--- config.mk ---
export PLATFORM = asap7
export DESIGN_NAME = loop_seq_gen
export DESIGN_NICKNAME = d
export VERILOG_FILES = /design/src/rtl/loop_seq_pkg.sv /design/src/rtl/loop_counter.sv /design/src/rtl/loop_seq_gen.sv
export SDC_FILE = /design/constraint.sdc
export NUM_CORES = 1
export LEC_CHECK = 0
export ABC_AREA = 1
export BUFFER_PORTS_ARGS = -buffer_cell BUFx2_ASAP7_75t_R
export CAP_MARGIN = 20
export CORE_ASPECT_RATIO = 1.75
export CORE_MARGIN = 1.5
export CORE_UTILIZATION = 50
export CORNER = TC
export CTS_CLUSTER_SIZE = 24
export DETAILED_ROUTE_END_ITERATION = 10
export GPL_TIMING_DRIVEN = 0
export HOLD_SLACK_MARGIN = 3.0
export PLACE_DENSITY = 0.73
export RECOVER_POWER = 50
export SLEW_MARGIN = 10
export SYNTH_ARGS = -nofsm -noshare
export SYNTH_HDL_FRONTEND = slang
export SYNTH_SLANG_ARGS = --single-unit
--- constraint.sdc ---
# times in ps, capacitances in fF
create_clock -name clk -period 313 [get_ports clk]
set_input_delay 15.65 -clock clk [delete_from_list [all_inputs] [get_ports clk]]
set_output_delay 15.65 -clock clk [all_outputs]
set_load 0.5 [all_outputs]
--- src/rtl/loop_seq_pkg.sv ---
// Shared types and default sizing for the nested-loop sequence generator.
package loop_seq_pkg;

    localparam int unsigned OUTER_N_DEF = 3;
    localparam int unsigned INNER_N_DEF = 3;
    localparam int unsigned CW_DEF      = 8;

    typedef enum logic [1:0] {
        IDLE = 2'd0,
        RUN  = 2'd1,
        DONE = 2'd2
    } state_e;

endpackage

--- src/rtl/loop_counter.sv ---
// Modulo-N counter with clear, enable and a terminal-count (wrap) flag.
module loop_counter #(
    parameter int unsigned N = 3,
    parameter int unsigned W = 8
) (
    input  logic         clk,
    input  logic         rst_n,
    input  logic         en_i,
    input  logic         clr_i,
    output logic [W-1:0] cnt_o,
    output logic         wrap_o
);

    localparam logic [W-1:0] LAST = W'(N - 1);
    localparam logic [W-1:0] ONE  = W'(1);

    logic [W-1:0] cnt_q, cnt_d;

    always_comb begin
        cnt_d = cnt_q;
        if (clr_i) begin
            cnt_d = '0;
        end else if (en_i) begin
            cnt_d = (cnt_q == LAST) ? '0 : cnt_q + ONE;
        end
    end

    always_ff @(posedge clk or negedge rst_n) begin
        if (!rst_n) begin
            cnt_q <= '0;
        end else begin
            cnt_q <= cnt_d;
        end
    end

    // High while the count sits on its last value; the next enable wraps it.
    assign wrap_o = (cnt_q == LAST);
    assign cnt_o  = cnt_q;

endmodule

--- src/rtl/loop_seq_gen.sv ---
// Nested (i, j) loop beat generator with valid/ready output, a per-pass
// counter and a cumulative counter that survives across runs.
module loop_seq_gen
    import loop_seq_pkg::*;
#(
    parameter int unsigned OUTER_N = OUTER_N_DEF,
    parameter int unsigned INNER_N = INNER_N_DEF,
    parameter int unsigned CW      = CW_DEF
) (
    input  logic          clk,
    input  logic          rst_n,
    input  logic          start,
    output logic          out_valid,
    input  logic          out_ready,
    output logic [7:0]    out_i,
    output logic [7:0]    out_j,
    output logic [CW-1:0] auto_cnt,
    output logic [CW-1:0] static_cnt,
    output logic          busy,
    output logic          done
);

    if (OUTER_N < 1 || OUTER_N > 255) begin : g_bad_outer
        $error("loop_seq_gen: OUTER_N must be in 1..255");
    end
    if (INNER_N < 1 || INNER_N > 255) begin : g_bad_inner
        $error("loop_seq_gen: INNER_N must be in 1..255");
    end

    localparam logic [CW-1:0] ONE = CW'(1);

    state_e        state_q, state_d;
    logic [CW-1:0] auto_q, auto_d;
    logic [CW-1:0] static_q, static_d;
    logic          launch, hs, fin, adv;
    logic          i_wrap, j_wrap;

    assign launch = (state_q == IDLE) && start;
    assign hs     = (state_q == RUN) && out_ready;
    assign fin    = hs && i_wrap && j_wrap;
    // The final beat does not advance the counters, so i/j hold their last values.
    assign adv    = hs && !fin;

    loop_counter #(.N(INNER_N), .W(8)) u_j (
        .clk    (clk),
        .rst_n  (rst_n),
        .en_i   (adv),
        .clr_i  (launch),
        .cnt_o  (out_j),
        .wrap_o (j_wrap)
    );

    loop_counter #(.N(OUTER_N), .W(8)) u_i (
        .clk    (clk),
        .rst_n  (rst_n),
        .en_i   (adv && j_wrap),
        .clr_i  (launch),
        .cnt_o  (out_i),
        .wrap_o (i_wrap)
    );

    always_comb begin
        state_d = state_q;
        unique case (state_q)
            IDLE:    if (start) state_d = RUN;
            RUN:     if (fin)   state_d = DONE;
            DONE:    state_d = IDLE;
            default: state_d = IDLE;
        endcase
    end

    always_comb begin
        auto_d   = auto_q;
        static_d = static_q;
        if (launch) begin
            auto_d   = ONE;
            static_d = static_q + ONE;
        end else if (adv) begin
            auto_d   = j_wrap ? ONE : auto_q + ONE;
            static_d = static_q + ONE;
        end
    end

    always_ff @(posedge clk or negedge rst_n) begin
        if (!rst_n) begin
            state_q  <= IDLE;
            auto_q   <= '0;
            static_q <= '0;
        end else begin
            state_q  <= state_d;
            auto_q   <= auto_d;
            static_q <= static_d;
        end
    end

    assign out_valid  = (state_q == RUN);
    assign busy       = (state_q == RUN);
    assign done       = (state_q == DONE);
    assign auto_cnt   = auto_q;
    assign static_cnt = static_q;

endmodule

* Word level (Yosys, flattened, before mapping)
Cells that the tools add are included.
** Word-level totals
- Logic and storage cells :: 40
- Register bits after elaboration :: 34
** Operators by class
- Reduce and logical (&&, ||, !) cells :: 11
- Eq/ne operators :: 6
- Muxes and demuxes :: 14
- $add $sub $neg :: 4
** Operators with widths (count)
- 8-bit two-way mux :: 11
- 8-bit by 1-bit adder with 8-bit output (second input constant) :: 4
- 8-bit by 2-bit equality test with 1-bit output (second input constant) :: 2
- 1-bit logical AND :: 6
- 2-bit two-way mux :: 2
- 2-bit one-hot mux with 2 select lines :: 1
- 2-bit nonzero test :: 2
- 2-bit by 1-bit equality test with 1-bit output (second input constant) :: 1
- 2-bit equality test (second input constant) :: 1
- 2-bit zero test :: 1
- 2-bit by 1-bit != test with 1-bit output (second input constant) :: 1
- 2-bit != test (second input constant) :: 1
- 2-bit AND reduction :: 1
- 1-bit zero test :: 1

* Longest topological paths before layout
Gate-level depths: netlist of run 1.
- Depth in word-level cells :: 9
- Mapped depth :: 9
- Mapped depth without buffers :: 8

* Modules after synthesis
Synthesis of run 1 repeated with hierarchy kept, for this count alone.
** Second synthesis, totals
- Cell total of the unflattened synthesis :: 250
- Area total of the unflattened synthesis :: 34.467 um^2
** By module, submodules not included
- loop_seq_gen :: times used 1, area each 18.225 um^2, sequential area each 6.823 um^2, cells an instance 132
- loop_counter :: times used 2, area each 8.121 um^2, sequential area each 3.033 um^2, cells an instance 59

* Least setup slack after synthesis of run 1
Ideal clock, no wire load.
- Kind :: flip-flop to flip-flop
- From :: register u_j.cnt_q[0], in the netlist u_j.cnt_o[0]
- To :: register auto_q[0], in the netlist auto_cnt[0]
- Setup time :: 25.8 ps
- Buffers on the path :: 0
- Slack :: 38.1 ps
- Clock period less this slack :: 274.9 ps
- Arrival :: 249.2 ps
- Stages on the path, launching flop included :: 9
- Data required time :: 287.2 ps
- Cells stage by stage :: DFFASRHQNx1 -> INVx5 -> NOR2x2 -> NAND2x2 -> NOR2x2 -> NOR2x1 -> NAND2x1 -> NAND2x1 -> OAI21x1
** Between the ends
- Cells in the longest elaborated chain, start to end :: 5
** RTL lines
- from (decl) :: line loop_counter.sv:17 : logic [W-1:0] cnt_q, cnt_d;
- from (signal assigned) :: line loop_counter.sv:32 : cnt_q <= cnt_d;
- 8-bit by 2-bit equality test with 1-bit output (*) :: line loop_counter.sv:37 : assign wrap_o = (cnt_q == LAST);
- 1-bit logical AND :: line loop_seq_gen.sv:40 : assign fin = hs && i_wrap && j_wrap;
- 1-bit zero test :: line loop_seq_gen.sv:42 : assign adv = hs && !fin;
- 1-bit logical AND :: line loop_seq_gen.sv:42
- 2-bit nonzero test (no source line)
- to (signal assigned) :: line loop_seq_gen.sv:91 : auto_q <= auto_d;
- to (decl) :: line loop_seq_gen.sv:33 : logic [CW-1:0] auto_q, auto_d;
Every way passes the cells marked *; elsewhere a longest branch is shown, timed or not. The select of a mux whose other input is x is not followed.
A chain may end at the register's enable or synchronous reset.

* Worst setup path in the final report of run 1
Ends and elaborated chain as after synthesis.

==> results of run 1 <==
==> cell families (layout without fill, tap and decap cells) <==
kind of cell,Yosys count,count (layout),share of synthesized area (%)
other,1,34,0.129
xor gates and xnor gates,15,15,7.12
DFF,34,34,38.2
buffers and inverters,48,100,8.16
AOI/OAI and AO/OA,52,52,18.0
and+or+nand+nor,102,102,28.4
==> report_power, final <==
group	leakage (nW)	switching, mW	internal, mW
Combinational	24.1	0.205	0.176
Sequential	5.40	0.0562	0.166
Clock	1.06	0.0444	0.0481
==> per-layer routing <==
layer,routed length (µm),vias to the layer above
M1,-,907
M5,26,0
M4,31,32
M3,338,63
M2,211,1208
M6,0,0
M7,0,-
==> cell type report <==
class                   instances  area (µm²)
fillers                       408        23.3
multi-input cells             169        18.1
flip-flops and latches         34        12.9
repair buffers                 44        3.21
well taps                      78        2.27
inverters                      40        1.88
tie cells                      34        1.49
clock buffers                   8       0.889
plain buffers                   8       0.787
==> cell usage after synthesis, types with 4 or more instances <==
cell and n:
BUFx3 5, OA21x2 6, INVx1 30, OAI22x1 5
AOI21x1 11, XOR2x2 13, NAND2x1 42, OAI21x1 24
NOR2x1 31, NAND2x2 5, AND3x1 4, NOR2x2 4
INVx2 8, DFFASRHQNx1 34, AND2x2 11, AO21x1 5
==> how the worst max path moves through the flow <==
stage | startpoint | end | slack [ps] | cells after the start
after floorplan | u_j.cnt_o[0] | auto_cnt[0] | 38 | 8
after global placement | u_j.cnt_o[0] | auto_cnt[0] | 17 | 8
after detailed placement | u_j.cnt_o[0] | auto_cnt[0] | 14 | 8
after CTS | u_j.cnt_o[0] | auto_cnt[0] | 16 | 8
after global routing | u_j.cnt_o[0] | auto_cnt[0] | 4 | 8
final | u_j.cnt_o[0] | auto_cnt[0] | 17 | 8
==> worst max-delay path, stage by stage, from the launching register on <==
cell and delay, ps:
DFFASRHQNx1 95, INVx5 15, NOR2x2 15, NAND2x2 12
NOR2x2 21, NOR2x1 29, NAND2x1 58, NAND2x1 22
OAI21x1 12
==> sequential cells by signal (all words and copies together), names as in the netlist <==
signal	count
u_j.cnt_o	8
auto_cnt	8
state_q	2
u_i.cnt_o	8
static_cnt	8
==> cells in the final DEF (no fill, tap or decap), drive strengths merged <==
| master | instances |
|---|---|
| AND2 | 12 |
| XNOR2 | 2 |
| AND3 | 4 |
| AO31 | 1 |
| OR3 | 2 |
| AO21 | 5 |
| AND4 | 1 |
| NAND3 | 1 |
| OAI21 | 24 |
| AOI21 | 11 |
| DFFASRHQN | 34 |
| NOR2 | 35 |
| OAI22 | 5 |
| NAND2 | 47 |
| TIEHI | 34 |
| INV | 40 |
| BUF | 60 |
| OA21 | 6 |
| XOR2 | 13 |
==> results.md, run 1 <==
- Hold WC Path Type: primary input to asynchronous set/reset pin
- Max Buffers Root-to-Sink: 2
- Syn Area/Cell: 0.134 µm²
- Die area: 128 µm²
- Finished Layout Cells: 415
- Total power: 696 µW
- Via density: 5.33
- WL final: 608 µm
- Vias: 2210
- First-pass DRT Iterations: 3
- Synth area leader: DFFASRHQNx1
- Number of max-cap violations: 0
- Ys flop type: DFFASRHQNx1
- Fin Hold WS: 14.7 ps
- First-pass GRT wire length: 1.04 mm
- TritonCTS clock tree: done
- ANT cells: 0
- Largest net degree at the start of global routing: 21
- Peak supply drop: 3550 µV
- Worst reg-to-reg setup slack: 17 ps
- Arrival time at the worst endpoint: 335 ps
- Starting Density: 52.1%
- CP endpoint kind: flip-flop
- DR iter-0 viols: 34
- Ys Warns: 1
- Die Y: 13.9 µm
- TNS Setup: 0 ps
- Hold Buf Count CTS: 6
- CTS H-tree depth: 2
- # rows: 39
- Worst Tran Pin Value: 97.4 ps
- Status: finished, final reports clean
- Fmax achieved: 3.37 GHz
- Sink Count: 34
- # nets final: 340
- Setup CP Type: flip-flop to flip-flop
- Synthesized area: 33.8 µm²
- Num CTS Buffers: 5
- Clock skew: 4.73 ps
- Setup-failing EPs final: 0
- P_leak: 30.6 nW
- Final hold violation count: 0
- Post-Synthesis Cells: 252
- Avg WL per Cell: 1.47 µm
- M3 Track Usage GR: 14.1%
- CTS clk-pin slew, worst paths: 33 ps
- Crit Reg-Reg Endpoint: auto_cnt[0]
- Number of global-route vias before repair: 2254
- Seq/Total Area, Yosys: 38.2%
- Rel. slew slack: 69.6%
- Gates resized, CTS repair: 0
- Overflow after GRT: 0
- Top-area cell type share of the netlist area: 38.2%
- Area Growth Syn to Fin: 22.9%
- IO Port Bufs: 38
- Final Core Density: 64.0%
- Pre-CTS setup slack: 13.6 ps
- M2 usage: 11.3%
- CP Data Required Time: 352 ps
- Worst-Skew Late Latency: 54 ps
- Final Cycle Share: 94.7%
- Most area-consuming cells after synthesis: DFFASRHQNx1 (38%), NAND2x1 (11%), OAI21x1 (8.3%)
- Final antenna-violating net count: 0
- GP Congestion: 0.536
- RSZ-0062 raised after global routing: no
- Busiest layer in global routing: M3
- Proportion of layout cells with a drive suffix above 1: 32.0%
- Synth async-reset ratio: 100%
- FF-to-FF path depth: 8
- GR Layer Usage M4: 2.26%
- Core ar.: 64.8 µm²
- DP HPWL: 473 µm
- Worst reg2reg path startpoint: u_j.cnt_o[0]
- Startpoint Class: flip-flop
- Final worst slack: 16.6 ps
- Overall Global Routing Usage: 6.27%
- Post-CTS Setup Bufs: 0
- Yosys cell types: 27
- Fin area: 41.5 µm²
- #FFs+latches synth: 34
- Fin. max-slew vios: 0
- Power Density: 16800 nW/µm²
- Top-Level Pins: 39
- DRC viols: 0
- Fin crit period: 296 ps
- Placed cell area: 40.3 µm²
- Cells after DPL: 401
- Die Wd: 9.21 µm
- Clock Root Buffer: BUFx2
- Critical path peak fanout: 8
Note: power is estimated with default switching activity, not from simulation.
==> inputs of run 2 (changes only) <==
- CAP_MARGIN: 20 -> 10
- PLACE_DENSITY: 0.73 -> 0.75
- SYNTH_HIERARCHICAL: default -> 1
- SYNTH_MINIMUM_KEEP_SIZE: default -> 0
- clock period: 313 -> 260 ps (I/O delays scaled with it)
==> results.md, run 2 <==
- Status: complete, but fails checks
- Violated checks: setup timing
- Worst Tran Pin Value: 166 ps (+68.7 ps)
- Most area-consuming cells after synthesis: DFFASRHQNx1 (37%), OAI21x1 (9.5%), NOR2x1 (7.1%)
- Commonest non-fill, non-tap cell in the layout: BUFx2
- DR iter-0 viols: 27 (-21%)
- HP Start: out_ready
- Power Density: 21600 nW/µm² (+29%)
- Top-area cell type share of the netlist area: 37.4% (-0.76 points)
- Syn Area/Cell: 0.138 µm² (+2.8%)
- Critical Path, Cell by Cell: INVx2 -> NAND2x1 -> NOR2x1 -> AND2x4 -> AOI211x1 -> BUFx6f -> NOR2x2 -> INVx3 -> NAND2x2 -> NOR2x2 -> AND2x4 -> NOR2x2
- Proportion of layout cells with a drive suffix above 1: 42.3% (+10 points)
- Yosys cell types: 27 (unchanged)
- CP endpoint kind: flip-flop
- Crit Reg-Reg Endpoint: u_j/cnt_o[6]
- Setup-failing EPs final: 31 (+31)
- Die area: 130 µm² (+1.5%)
- TNS Setup: -759 ps (-759 ps)
- Critical path peak fanout: 5 (-3)
- Avg WL per Cell: 1.45 µm (-0.88%)
- First-pass GRT wire length: 1.09 mm (+4.7%)
- Commonest cells after routing, fill and taps aside: BUFx2 (43), INVx1 (38), DFFASRHQNx1 (34), TIEHIx1 (34), BUFx3 (32)
- Clock Root Buffer: BUFx4
- Min-Delay Endpoint: state_q[1]
- First-pass DRT Iterations: 2 (-1)
- ANT cells: 0 (unchanged)
- Slowest cell delay on critical path: 67 ps (-28 ps)
- Hold WC Path Type: primary input to flip-flop
- Starting Density: 50.9% (-1.2 points)
- Final worst slack: -36.7 ps (-53.3 ps)
- GP Congestion: 0.500 (-6.7%)
- Clock skew: 3.05 ps (-1.67 ps)
- DRC viols: 0 (unchanged)
- Peak supply drop: 4700 µV (+33%)
- Post-Synthesis Cells: 250 (-0.79%)
- # nets final: 372 (+9.4%)
- Max Buffers Root-to-Sink: 2 (unchanged)
- Via density: 5.33 (about the same)
- Top-Level Pins: 39 (unchanged)
- Startpoint Class: flip-flop
- Most numerous cell on the critical path: NOR2x2
- Arrival time at the worst endpoint: 335 ps (about the same)
- Die Y: 14.0 µm (+0.79%)
- Core ar.: 67.7 µm² (+4.4%)
- Fin crit period: 297 ps (+0.254 ps)
- Fillers: 405 (-0.74%)
- Setup CP Type: flip-flop to flip-flop
- Seq/Total Area, Yosys: 37.4% (-0.76 points)
- CTS clk-pin slew, worst paths: 22 ps (-11 ps)
- Die Wd: 9.28 µm (+0.68%)
- DP HPWL: 468 µm (-0.97%)
- Area Growth Syn to Fin: 35.5%
- Final hold violation count: 0 (unchanged)
- Most common cell in the netlist: INVx1
- Ys flop type: DFFASRHQNx1
- Placed cell area: 41.1 µm² (+2.1%)
- Slowest cell on the critical path: DFFASRHQNx1
- Overall Global Routing Usage: 6.50% (+0.23 points)
- Vias: 2393 (+8.3%)
- Overflow after GRT: 0 (unchanged)
- Fin. max-slew vios: 0 (unchanged)
- Worst reg-to-reg setup slack: -37 ps (-53 ps)
- Worst-Skew Late Latency: 56 ps (+2 ps)
- Synth area leader: DFFASRHQNx1
- Fmax achieved: 3.37 GHz (about the same)
- Fin area: 46.7 µm² (+13%)
- Number of global-route vias before repair: 2405 (+6.7%)
- Final antenna-violating net count: 0 (unchanged)
- Ys Warns: 34 (+33)
- Largest net degree at the start of global routing: 35 (+67%)
- Sink Count: 34 (unchanged)
- RSZ-0062 raised after global routing: yes
- Final Cycle Share: 114% (+19 points)
- Rel. slew slack: 48.1% (-21 points)
- Num CTS Buffers: 5 (unchanged)
- Number of max-cap violations: 0 (unchanged)
- Synth async-reset ratio: 100% (unchanged)
- FF-to-FF path depth: 12 (+4)
- IO Port Bufs: 38 (unchanged)
- TritonCTS clock tree: done
- # rows: 40 (+2.6%)
- #FFs+latches synth: 34 (unchanged)
- CTS H-tree depth: 2 (unchanged)
- P_leak: 36.7 nW (+20%)
- Commonest cells in the netlist: INVx1 (40), DFFASRHQNx1 (34), NOR2x1 (28), OAI21x1 (28), NAND2x1 (25)
- Final Core Density: 69.1% (+5.0 points)
- WL final: 652 µm (+7.2%)
- Hold path cells: 4
- Worst reg2reg path startpoint: u_j/cnt_o[1]
- Synthesized area: 34.5 µm² (+2.0%)
- CP Data Required Time: 299 ps (-53 ps)
## run 2: layer usage
| layer | routed length (µm) | up-vias | track usage (%) | share of wire, % |
|---|---|---|---|---|
| M1 | - | 971 | - | - |
| M2 | 203 | 1306 | 10.9 | 31 |
| M3 | 386 | 86 | 15.7 | 59 |
| M4 | 35 | 30 | 2.06 | 5.4 |
| M5 | 27 | 0 | 2.49 | 4.1 |
| M6 | 0 | 0 | 0 | 0 |
| M7 | 0 | - | 0 | 0 |
## run 2: cells by family after synthesis
| kind of cell | count (synthesis) | synth area share (%) |
|---|---|---|
| compound gates | 51 | 16.9 |
| xor+xnor | 11 | 5.12 |
| simple gates | 102 | 32.6 |
| other cells | 3 | 0.381 |
| flops | 34 | 37.4 |
| buf+inv | 49 | 7.61 |
## run 2: report_power, final
part           internal [mW]  total, mW  switching [mW]
combinational          0.298      0.609           0.311
sequential             0.223      0.278          0.0549
clock                 0.0673      0.122          0.0550
## run 2: worst max-delay path by stage
stage	from	to	depth (start not counted)
floorplan	u_j/cnt_o[1]	u_j/cnt_o[6]	11
global placement	u_i/cnt_o[1]	u_j/cnt_o[6]	11
detailed placement	u_i/cnt_o[1]	u_j/cnt_o[6]	11
CTS	u_j/cnt_o[1]	u_j/cnt_o[6]	12
global route	u_j/cnt_o[1]	u_j/cnt_o[6]	12
finish	u_j/cnt_o[1]	u_j/cnt_o[6]	12
## run 2: stage by stage
step | instances | hold WS (ps) | power [mW] | setup slack (ps)
4_1_cts | 442 | 3.27 | 1.00 | -33.8
3_5_place_dp | 399 | 45.9 | 0.786 | -101
5_1_grt | 449 | 4.91 | 1.05 | -47.9
3_3_place_gp | 399 | 45.9 | 0.780 | -98.5
2_1_floorplan | 281 | -8.16 | 0.677 | -77.1
6_report | 449 | 4.98 | 1.01 | -36.7
## run 2: cell type report
cell class                 count  area (µm²)  share of cell area (%)
tie                           34        1.49                    3.18
inverter                      45        2.13                    4.56
timing repair buffer          80        6.88                    14.7
buffer                         4       0.554                    1.19
clock buffer                   8       0.962                    2.06
tap                           80        2.33                    4.99
sequential                    34        12.9                    27.6
multi-input combinational    164        19.5                    41.7
## run 2: what timing repair did
item,CTS,global route
pin swaps,9,2
gates cloned,1,0
hold buffers,2,0
gates resized for setup,17,2
endpoints found under the hold margin,34,0
endpoints found under the setup margin,32,32
setup buffers,32,8
## run 2: critical path: cells and delay by family (launching register included)
family	cells	cell delay [ps]
AOI/OAI and AO/OA	1	20
buffers and inverters	3	54
and+or+nand+nor	8	134
DFF	1	67
==> inputs of run 3 (changes only) <==
- CTS_CLUSTER_SIZE: 24 -> 28
- SKIP_CTS_REPAIR_TIMING: default -> 1
==> results.md, run 3 (same netlist as run 2, synthesis figures left out) <==
- Status: complete, but fails checks
- Violated checks: setup timing
- Clock skew: 2.98 ps (-0.0781 ps)
- Crit. path cell count: 12 (unchanged)
- Max Buffers Root-to-Sink: 2 (unchanged)
- CP endpoint kind: flip-flop
- Number of max-cap violations: 0 (unchanged)
- M2 wire length: 201 µm (-0.99%)
- Worst setup path endpoint: u_j/cnt_o[6]
- First-pass DRT Iterations: 2 (unchanged)
- Peak supply drop: 4580 µV (-2.6%)
- Commonest cells after routing, fill and taps aside: BUFx2 (46), INVx1 (37), DFFASRHQNx1 (34), TIEHIx1 (34), OAI21x1 (28)
- TritonCTS clock tree: done
- Hold WC Path Type: primary input to flip-flop
- Cells after DPL: 399 (unchanged)
- GP Congestion: 0.500 (unchanged)
- Top-Level Pins: 39 (unchanged)
- Critical Path, Cell by Cell: INVx2 -> NAND2x1 -> NOR2x1 -> AND2x4 -> AOI211x1 -> BUFx6f -> NOR2x2 -> INVx3 -> NAND2x2 -> NOR2x2 -> AND2x4 -> NOR2x2
- Avg WL per Cell: 1.44 µm (-0.89%)
- Overall Global Routing Usage: 5.93% (-0.57 points)
- Sw Pwr: 415 µW (-1.4%)
- Worst Tran Pin Value: 109 ps (-56.8 ps)
- # rows: 40 (unchanged)
- Flop pwr share: 29.3% (+1.7 points)
- Vias: 2338 (-2.3%)
- Fin Hold WS: 6.74 ps (+1.76 ps)
- Die area: 130 µm² (unchanged)
- Overflow after GRT: 0 (unchanged)
- Setup CP Type: flip-flop to flip-flop
- CP Data Required Time: 298 ps (about the same)
- Final antenna-violating net count: 0 (unchanged)
- Critical path peak fanout: 6 (+1)
- CTS H-tree depth: 2 (unchanged)
- Die Wd: 9.28 µm (unchanged)
- Worst reg2reg path startpoint: u_j/cnt_o[1]
- Worst path top cell family by delay: simple AND/OR/NAND/NOR gates
- WL final: 639 µm (-2.0%)
- Worst-Skew Late Latency: 56 ps (about the same)
- Via density: 5.27 (-1.2%)
- DR iter-0 viols: 22 (-19%)
- Setup-failing EPs final: 32 (+3.2%)
- Logic pwr share: 58.3% (-2.0 points)
- Placed cell area: 41.1 µm² (unchanged)
- Most numerous cell on the critical path: NOR2x2
- FF-to-FF path depth: 12 (unchanged)
- Rel. slew slack: 65.9% (+18 points)
- M4 routed WL: 34 µm (-2.9%)
- Worst reg-to-reg setup slack: -55 ps (-18 ps)
- Arrival time at the worst endpoint: 353 ps (+18 ps)
- Area Growth Syn to Fin: 33.8%
- Routed wl M3: 375 µm (-2.8%)
- Power Density: 21400 nW/µm² (-0.83%)
- Fmax achieved: 3.18 GHz (-5.7%)
- Slowest cell delay on critical path: 76 ps (+8 ps)
- Largest net degree at the start of global routing: 35 (unchanged)
- Sink Count: 34 (unchanged)
- Finished Layout Cells: 444 (-1.1%)
- Proportion of layout cells with a drive suffix above 1: 41.5% (-0.79 points)
- Fin. max-slew vios: 0 (unchanged)
- DRC viols: 0 (unchanged)
- DP HPWL: 468 µm (unchanged)
- # nets final: 367 (-1.3%)
- First-pass GRT wire length: 989 µm (-8.8%)
- Commonest non-fill, non-tap cell in the layout: BUFx2
- Final hold violation count: 0 (unchanged)
- Die Y: 14.0 µm (unchanged)
- IO Port Bufs: 38 (unchanged)
- Crit Reg-Reg Endpoint: u_j/cnt_o[6]
- Net Sw Frac: 42.0% (+0.29 points)
- Slowest cell on the critical path: DFFASRHQNx1
- Pint: 573 µW (-2.6%)
- Clock Root Buffer: BUFx4
- Final Core Density: 68.2% (-0.88 points)
- Final worst slack: -54.7 ps (-18.0 ps)
- CTS clk-pin slew, worst paths: 22 ps (about the same)
- P_leak: 35.9 nW (-2.3%)
- Core ar.: 67.7 µm² (unchanged)
- Final Cycle Share: 121% (+6.9 points)
- Num CTS Buffers: 5 (unchanged)
- Fin crit period: 315 ps (+18.0 ps)
- TNS Setup: -1237 ps (-479 ps)
- RSZ-0062 raised after global routing: yes
- Starting Density: 50.9% (unchanged)
- Crit path launch: u_j/cnt_o[1]
- Number of global-route vias before repair: 2217 (-7.8%)
- Startpoint Class: flip-flop
- Fin area: 46.1 µm² (-1.3%)
- Crit path buffers/inverters: 3 (unchanged)
- ANT cells: 0 (unchanged)
- Clock power share: 12.4% (+0.3 points)
==> run 3: cell count changes in the layout (fill, tap and decap cells not counted), moves of 2 or more <==
cell / before / now
BUFx2: 43 / 46
NAND2x2: 20 / 18
NAND2x1: 19 / 21
BUFx3: 32 / 26
BUFx6f: 9 / 7
==> run 3: worst min path at each step <==
stage              start          end  slack (ps)  cells after the start
6_report       out_ready   state_q[1]           7                      4
5_1_grt        out_ready   state_q[1]           7                      4
4_1_cts            rst_n  auto_cnt[3]         -17                      1
3_5_place_dp       rst_n  auto_cnt[3]          46                      1
3_3_place_gp       rst_n  auto_cnt[3]          46                      1
2_1_floorplan      rst_n  auto_cnt[0]          -8                      0
==> run 3: layout make-up <==
cell class	instances	area, µm²
flip-flops and latches	34	12.9
multi-input cells	164	19.5
repair buffers	75	6.28
inverters	45	2.13
well taps	80	2.33
plain buffers	4	0.554
tie cells	34	1.49
fillers	398	21.5
clock buffers	8	0.962
==> run 3: power groups by stage <==
stage / logic (mW) / clock network (mW) / registers (mW)
after global placement: 0.477 / 0 / 0.304
after global routing: 0.607 / 0.129 / 0.295
after CTS: 0.482 / 0.124 / 0.301
final: 0.576 / 0.122 / 0.290
after floorplan: 0.380 / 0 / 0.297
after detailed placement: 0.480 / 0 / 0.305
==> run 3: worst min-delay path, delay by kind of cell <==
| kind | cells | cell delay (ps) |
|---|---|---|
| buf+inv | 2 | 26 |
| simple gates | 2 | 39 |
==> run 3: routing by layer <==
layer | track usage, % | vias up | part of all wire, %
M4 | 2.09 | 30 | 5.3
M5 | 2.52 | 0 | 4.2
M7 | 0 | - | 0
M2 | 9.79 | 1270 | 31
M1 | - | 961 | -
M3 | 14.1 | 77 | 59
M6 | 0 | 0 | 0
==> run 3: through the flow <==
stage               worst slack (ps)  power, mW
finish                         -54.7      0.988
global route                   -64.7       1.03
CTS                             -104      0.907
detailed placement              -101      0.786
global placement               -98.5      0.780
floorplan                      -77.1      0.677
